`config.mk`:
```
export PLATFORM = asap7
export DESIGN_NAME = otter_mem_arbiter
export DESIGN_NICKNAME = d
export VERILOG_FILES = /design/src/rtl/otter_mem_arbiter.sv
export SDC_FILE = /design/constraint.sdc
export NUM_CORES = 1
export LEC_CHECK = 0
export BUFFER_PORTS_ARGS = -buffer_cell BUFx2_ASAP7_75t_R
export CAP_MARGIN = 10
export CORE_MARGIN = 1
export CORE_UTILIZATION = 55
export CORNER = BC
export DETAILED_ROUTE_END_ITERATION = 7
export GPL_TIMING_DRIVEN = 0
export PLACE_DENSITY = 0.88
export SETUP_SLACK_MARGIN = 15.0
export SLEW_MARGIN = 40
export SYNTH_ARGS = -nofsm -noshare
export SYNTH_HDL_FRONTEND = slang
export SYNTH_SLANG_ARGS = --single-unit
export TNS_END_PERCENT = 100
```
`constraint.sdc`:
```
# times in ps, capacitances in fF
create_clock -name CLK -period 435 [get_ports CLK]
set_input_delay 65.25 -clock CLK [delete_from_list [all_inputs] [get_ports CLK]]
set_output_delay 65.25 -clock CLK [all_outputs]
set_load 0.5 [all_outputs]
```
`src/rtl/otter_mem_arbiter.sv`:
```
`timescale 1ns/1ps
// otter_mem_arbiter
// Sequences the OTTER instruction-fetch refill path (I_*) and the MEM-stage
// load/store path (D_*) onto one REQ/ACK backing-memory port (M_*).
// Data accesses win ties. With OTTER_ARB_STARVE_GUARD_EN defined, a starvation
// counter forces a fetch grant after STARVE_LIMIT data grants made while fetch
// was waiting. Without it, D-over-I priority is strict.
// Ports:
//   CLK, RST                  clock, async active-high reset
//   I_REQ/I_ADDR              fetch request in; I_RDATA/I_VALID completion out
//   D_REQ/D_WE/D_ADDR/D_WDATA/D_SIZE  data request in; D_RDATA/D_VALID out
//   M_REQ/M_WE/M_ADDR/M_WDATA/M_SIZE  registered memory request out
//   M_ACK/M_RDATA             memory completion in
module otter_mem_arbiter #(
  parameter int unsigned STARVE_LIMIT = 4
) (
  input  logic        CLK,
  input  logic        RST,
  input  logic        I_REQ,
  input  logic [31:0] I_ADDR,
  output logic [31:0] I_RDATA,
  output logic        I_VALID,
  input  logic        D_REQ,
  input  logic        D_WE,
  input  logic [31:0] D_ADDR,
  input  logic [31:0] D_WDATA,
  input  logic [1:0]  D_SIZE,
  output logic [31:0] D_RDATA,
  output logic        D_VALID,
  output logic        M_REQ,
  output logic        M_WE,
  output logic [31:0] M_ADDR,
  output logic [31:0] M_WDATA,
  output logic [1:0]  M_SIZE,
  input  logic        M_ACK,
  input  logic [31:0] M_RDATA
);

  localparam int unsigned CNT_W = 4;

  if (STARVE_LIMIT == 0 || STARVE_LIMIT > 15) begin : g_limit_check
    $error("otter_mem_arbiter: STARVE_LIMIT must be in 1..15");
  end

  typedef enum logic [1:0] {IDLE, BUSY_I, BUSY_D, DONE} state_t;

  state_t      state_q, state_d;
  logic        m_req_q, m_req_d;
  logic        m_we_q, m_we_d;
  logic [31:0] m_addr_q, m_addr_d;
  logic [31:0] m_wdata_q, m_wdata_d;
  logic [1:0]  m_size_q, m_size_d;
  logic        i_valid_q, i_valid_d;
  logic        d_valid_q, d_valid_d;
  logic [31:0] i_rdata_q, i_rdata_d;
  logic [31:0] d_rdata_q, d_rdata_d;

  logic force_i_c;
  logic grant_i_c;
  logic grant_d_c;

`ifdef OTTER_ARB_STARVE_GUARD_EN
  localparam logic [CNT_W-1:0] STARVE_MAX = CNT_W'(STARVE_LIMIT);

  logic [CNT_W-1:0] starve_cnt_q, starve_cnt_d;

  assign force_i_c = (starve_cnt_q == STARVE_MAX);

  // Count data grants that overtook a waiting fetch; any fetch grant clears.
  always_comb begin
    starve_cnt_d = starve_cnt_q;
    if (state_q == IDLE) begin
      if (grant_i_c) begin
        starve_cnt_d = '0;
      end else if (grant_d_c && I_REQ && (starve_cnt_q != STARVE_MAX)) begin
        starve_cnt_d = starve_cnt_q + CNT_W'(1);
      end
    end
  end

  always_ff @(posedge CLK or posedge RST) begin
    if (RST) begin
      starve_cnt_q <= '0;
    end else begin
      starve_cnt_q <= starve_cnt_d;
    end
  end
`else
  assign force_i_c = 1'b0;
`endif

  // Grant decision; only consumed in IDLE.
  assign grant_i_c = I_REQ & (~D_REQ | force_i_c);
  assign grant_d_c = D_REQ & ~grant_i_c;

  // Next-state and registered-output logic.
  always_comb begin
    state_d   = state_q;
    m_req_d   = m_req_q;
    m_we_d    = m_we_q;
    m_addr_d  = m_addr_q;
    m_wdata_d = m_wdata_q;
    m_size_d  = m_size_q;
    i_valid_d = 1'b0;
    d_valid_d = 1'b0;
    i_rdata_d = i_rdata_q;
    d_rdata_d = d_rdata_q;
    case (state_q)
      IDLE: begin
        if (grant_d_c) begin
          state_d   = BUSY_D;
          m_req_d   = 1'b1;
          m_we_d    = D_WE;
          m_addr_d  = D_ADDR;
          m_wdata_d = D_WDATA;
          m_size_d  = D_SIZE;
        end else if (grant_i_c) begin
          state_d   = BUSY_I;
          m_req_d   = 1'b1;
          m_we_d    = 1'b0;
          m_addr_d  = I_ADDR;
          m_wdata_d = '0;
          m_size_d  = 2'd2;
        end
      end
      BUSY_I: begin
        if (M_ACK) begin
          state_d   = DONE;
          m_req_d   = 1'b0;
          i_valid_d = 1'b1;
          i_rdata_d = M_RDATA;
        end
      end
      BUSY_D: begin
        if (M_ACK) begin
          state_d   = DONE;
          m_req_d   = 1'b0;
          d_valid_d = 1'b1;
          // Stores leave the last load data in place.
          if (!m_we_q) begin
            d_rdata_d = M_RDATA;
          end
        end
      end
      DONE: begin
        // Requests are not sampled here, giving requesters time to retire REQ.
        state_d = IDLE;
      end
      default: begin
        state_d = IDLE;
      end
    endcase
  end

  always_ff @(posedge CLK or posedge RST) begin
    if (RST) begin
      state_q   <= IDLE;
      m_req_q   <= 1'b0;
      m_we_q    <= 1'b0;
      m_addr_q  <= '0;
      m_wdata_q <= '0;
      m_size_q  <= '0;
      i_valid_q <= 1'b0;
      d_valid_q <= 1'b0;
      i_rdata_q <= '0;
      d_rdata_q <= '0;
    end else begin
      state_q   <= state_d;
      m_req_q   <= m_req_d;
      m_we_q    <= m_we_d;
      m_addr_q  <= m_addr_d;
      m_wdata_q <= m_wdata_d;
      m_size_q  <= m_size_d;
      i_valid_q <= i_valid_d;
      d_valid_q <= d_valid_d;
      i_rdata_q <= i_rdata_d;
      d_rdata_q <= d_rdata_d;
    end
  end

  assign M_REQ   = m_req_q;
  assign M_WE    = m_we_q;
  assign M_ADDR  = m_addr_q;
  assign M_WDATA = m_wdata_q;
  assign M_SIZE  = m_size_q;
  assign I_VALID = i_valid_q;
  assign D_VALID = d_valid_q;
  assign I_RDATA = i_rdata_q;
  assign D_RDATA = d_rdata_q;

endmodule

```
==> results.py <==
metrics = {
    "sta": {
        "drv_slew": 0,
        "tns_ps": 0,
        "hold_violations": 0,
        "tightest_slew_ps": 67.0,
        "final-setup-viol-count": 0,
        "period_share_pct": 55.9,
        "fmax_mhz": 4110,
        "finClkSkew_ps": 3.09,
        "fin_crit_ps": 243,
        "slew_headroom_pct": 79.1,
        "rsz0062_at_grt": "false",
    },
    "cts": {
        "cts_tree": "done",
        "clockBufferDepth": 2,
        "cts_resized": 0,
        "htreeDepth": 4,
        "ctsHoldBuffers": 0,
        "cts_sinks": 136,
        "path_clk_slew_ps": 11,
        "cts_setup_buffers": 0,
        "clock_latency_ps": 61,
        "cts_inserted_buffers": 17,
        "cts_root_buf": "BUFx4",
    },
    "finish": {
        "nFillCells": 846,
        "fin_nets": 1192,
        "syn_to_final_growth_pct": 37.9,
        "post_route_cells_drive_above_1_share_pct": 42.3,
        "final_area_um2": 126,
        "antenna_cells": 0,
        "multi_input_area_um2": 28.6,
        "register_area_um2": 51.6,
    },
    "critical_path": {
        "rr_endpoint": "M_ADDR[31]",
        "r2r_cells": 4,
        "path_class": "flip-flop to output port",
        "required_ps": 370,
        "start_kind": "flip-flop",
        "reg2reg_slack_ps": 259,
        "worstPathArrival_ps": 178,
        "cp_max_fo": 10,
        "crit_path_end_kind": "output port",
        "r2r_start": "state_q[1]",
    },
    "die": {
        "start_util_pct": 56.1,
        "fp.coreArea_um2": 163,
        "die_height_um": 14.9,
        "fp.dieArea_um2": 222,
        "chipWidth_um": 14.9,
        "placementRows": 47,
        "io_pins": 270,
    },
    "synthesis": {
        "synth_cell_types": 22,
        "synth_top_area_share_pct": 56.3,
        "seq_area_frac_synth_pct": 56.3,
        "netlist_area_um2": 91.5,
        "synth_top_area_cell": "DFFASRHQNx1",
        "synth-seq-cells": 136,
        "synth_flop_cell": "DFFASRHQNx1",
        "syn_inst": 629,
        "synthArstFlopShare_pct": 100,
        "synth_common_cells": "INVx1 (171), DFFASRHQNx1 (136), OA21x2 (64), AO32x1 (35)",
        "synthTopCellsByArea": "DFFASRHQNx1 (56%), INVx1 (8.2%), OA21x2 (7.1%)",
        "ys_warn_count": 1,
        "yosysMostFrequentCell": "INVx1",
        "synth_area_per_cell_um2": 0.145,
    },
    "power": {
        "p_int_mw": 1.63,
        "switching_share_pct": 32.7,
        "ir_worst_vdd_mv": 4.97,
        "power_frac_clock_pct": 20.1,
        "combPwrFrac_pct": 42.4,
        "p_leak_nw": 60.0,
        "power.switching_mw": 0.793,
        "power_density_nw_per_um2": 19200,
        "pwr-share-seq_pct": 37.5,
    },
    "place": {
        "post_dp_cell_area_um2": 121,
        "dp_hpwl_um": 1860,
        "place_congestion": 0.592,
        "portBuffers": 269,
    },
    "detailed_routing": {
        "viasPerCell": 6.53,
        "drt-initial-drc-count": 228,
        "via_count": 7590,
        "totalWireLength_um": 2340,
        "ant_nets": 0,
        "drc": 0,
        "wl_per_cell_um": 2.01,
        "first_pass_iters": 4,
    },
    "worst_hold_path": {
        "hp-class": "input pin to asynchronous set/reset pin",
    },
    "run_status": {
        "status": "finished, final reports clean",
    },
    "global_route": {
        "grt_pass1_vias": 7058,
        "grt_max_degree": 40,
        "grt_pass1_wl_um": 3610,
        "grt_usage_pct": 12.8,
        "grt_overflow_total": 0,
    },
    "flow_run": {
        "cap_violations": 0,
    },
}
==> flip-flops by register name, summed over array words and instances, names as in the netlist <==
| signal | cells |
|---|---|
| I_RDATA | 32 |
| I_VALID | 1 |
| M_REQ | 1 |
| M_WDATA | 32 |
| M_WE | 1 |
| D_RDATA | 32 |
| M_SIZE | 2 |
| D_VALID | 1 |
| state_q | 2 |
| M_ADDR | 32 |
==> through the flow <==
step	utilization (%)	setup slack (ps)	hold slack, ps	std cells	power [mW]
after CTS	77.4	191	11.7	1163	2.43
final	77.4	192	12.5	1163	2.42
after global placement	73.4	39.7	38.4	1127	1.93
after global routing	77.4	183	10.8	1163	2.50
after detailed placement	74.2	241	39.3	1131	1.95
after floorplan	-	116	37.2	764	1.57
==> power groups by stage <==
stage | Combinational (mW) | Sequential [mW] | Clock, mW
2_1_floorplan | 0.654 | 0.916 | 0
3_3_place_gp | 1.01 | 0.923 | 0
6_report | 1.03 | 0.909 | 0.487
4_1_cts | 1.03 | 0.910 | 0.488
5_1_grt | 1.08 | 0.919 | 0.504
3_5_place_dp | 1.03 | 0.920 | 0
==> cells by family after synthesis <==
family | after synthesis | synth area share, %
flops | 136 | 56.3
buf+inv | 218 | 12.4
compound gates | 170 | 20.6
other cells | 1 | 0.0478
simple gates | 104 | 10.6
==> area by class of cell <==
| class | count | area share, % |
|---|---|---|
| Clock inverter | 12 | 0.843 |
| Clock buffer | 20 | 3.22 |
| Tap cell | 94 | 2.17 |
| Timing Repair Buffer | 273 | 16.6 |
| Sequential cell | 136 | 40.8 |
| Multi-Input combinational cell | 274 | 22.7 |
| Inverter | 171 | 5.95 |
| Buffer | 47 | 3.05 |
| Tie cell | 136 | 4.71 |
==> worst max path at each step <==
stage | startpoint | endpoint | slack, ps | cells after the start
after CTS | M_WE | M_WE | 191 | 3
after detailed placement | D_REQ | M_ADDR[20] | 241 | 6
after global placement | RST | M_WDATA[31] | 40 | 2
after floorplan | RST | D_RDATA[0] | 116 | 1
after global routing | M_WE | M_WE | 183 | 3
final | M_WE | M_WE | 192 | 3
==> placed cells by master (no fill, tap or decap), drive strengths merged <==
cell type and instances:
AOI22 2, NOR2 2, NAND2 34, OA21 64, AOI21 32, DFFASRHQN 136
AND3 1, AO32 35, OA211 33, AND2 1, INV 183, TIEHI 136
AO21 2, BUF 340, OR4 32, OR3 33, OAI21 2, AND4 1
==> critical path: stages (launching register included) <==
cell,delay (ps)
DFFASRHQNx1,42
INVx1,23
BUFx2,29
BUFx2,18
==> metal layers <==
metal  vias up  share of wire [%]  wire length, um  GRT usage [%]
M1        2772                  -                -              -
M2        3937                 32              738           27.3
M3         700                 48             1130           25.0
M4         181                 12              289           4.71
M5           0                7.6              177           6.18
M6           0                  0                0              0
M7           -                  0                0              0
Power figures use the tool's default switching activity.
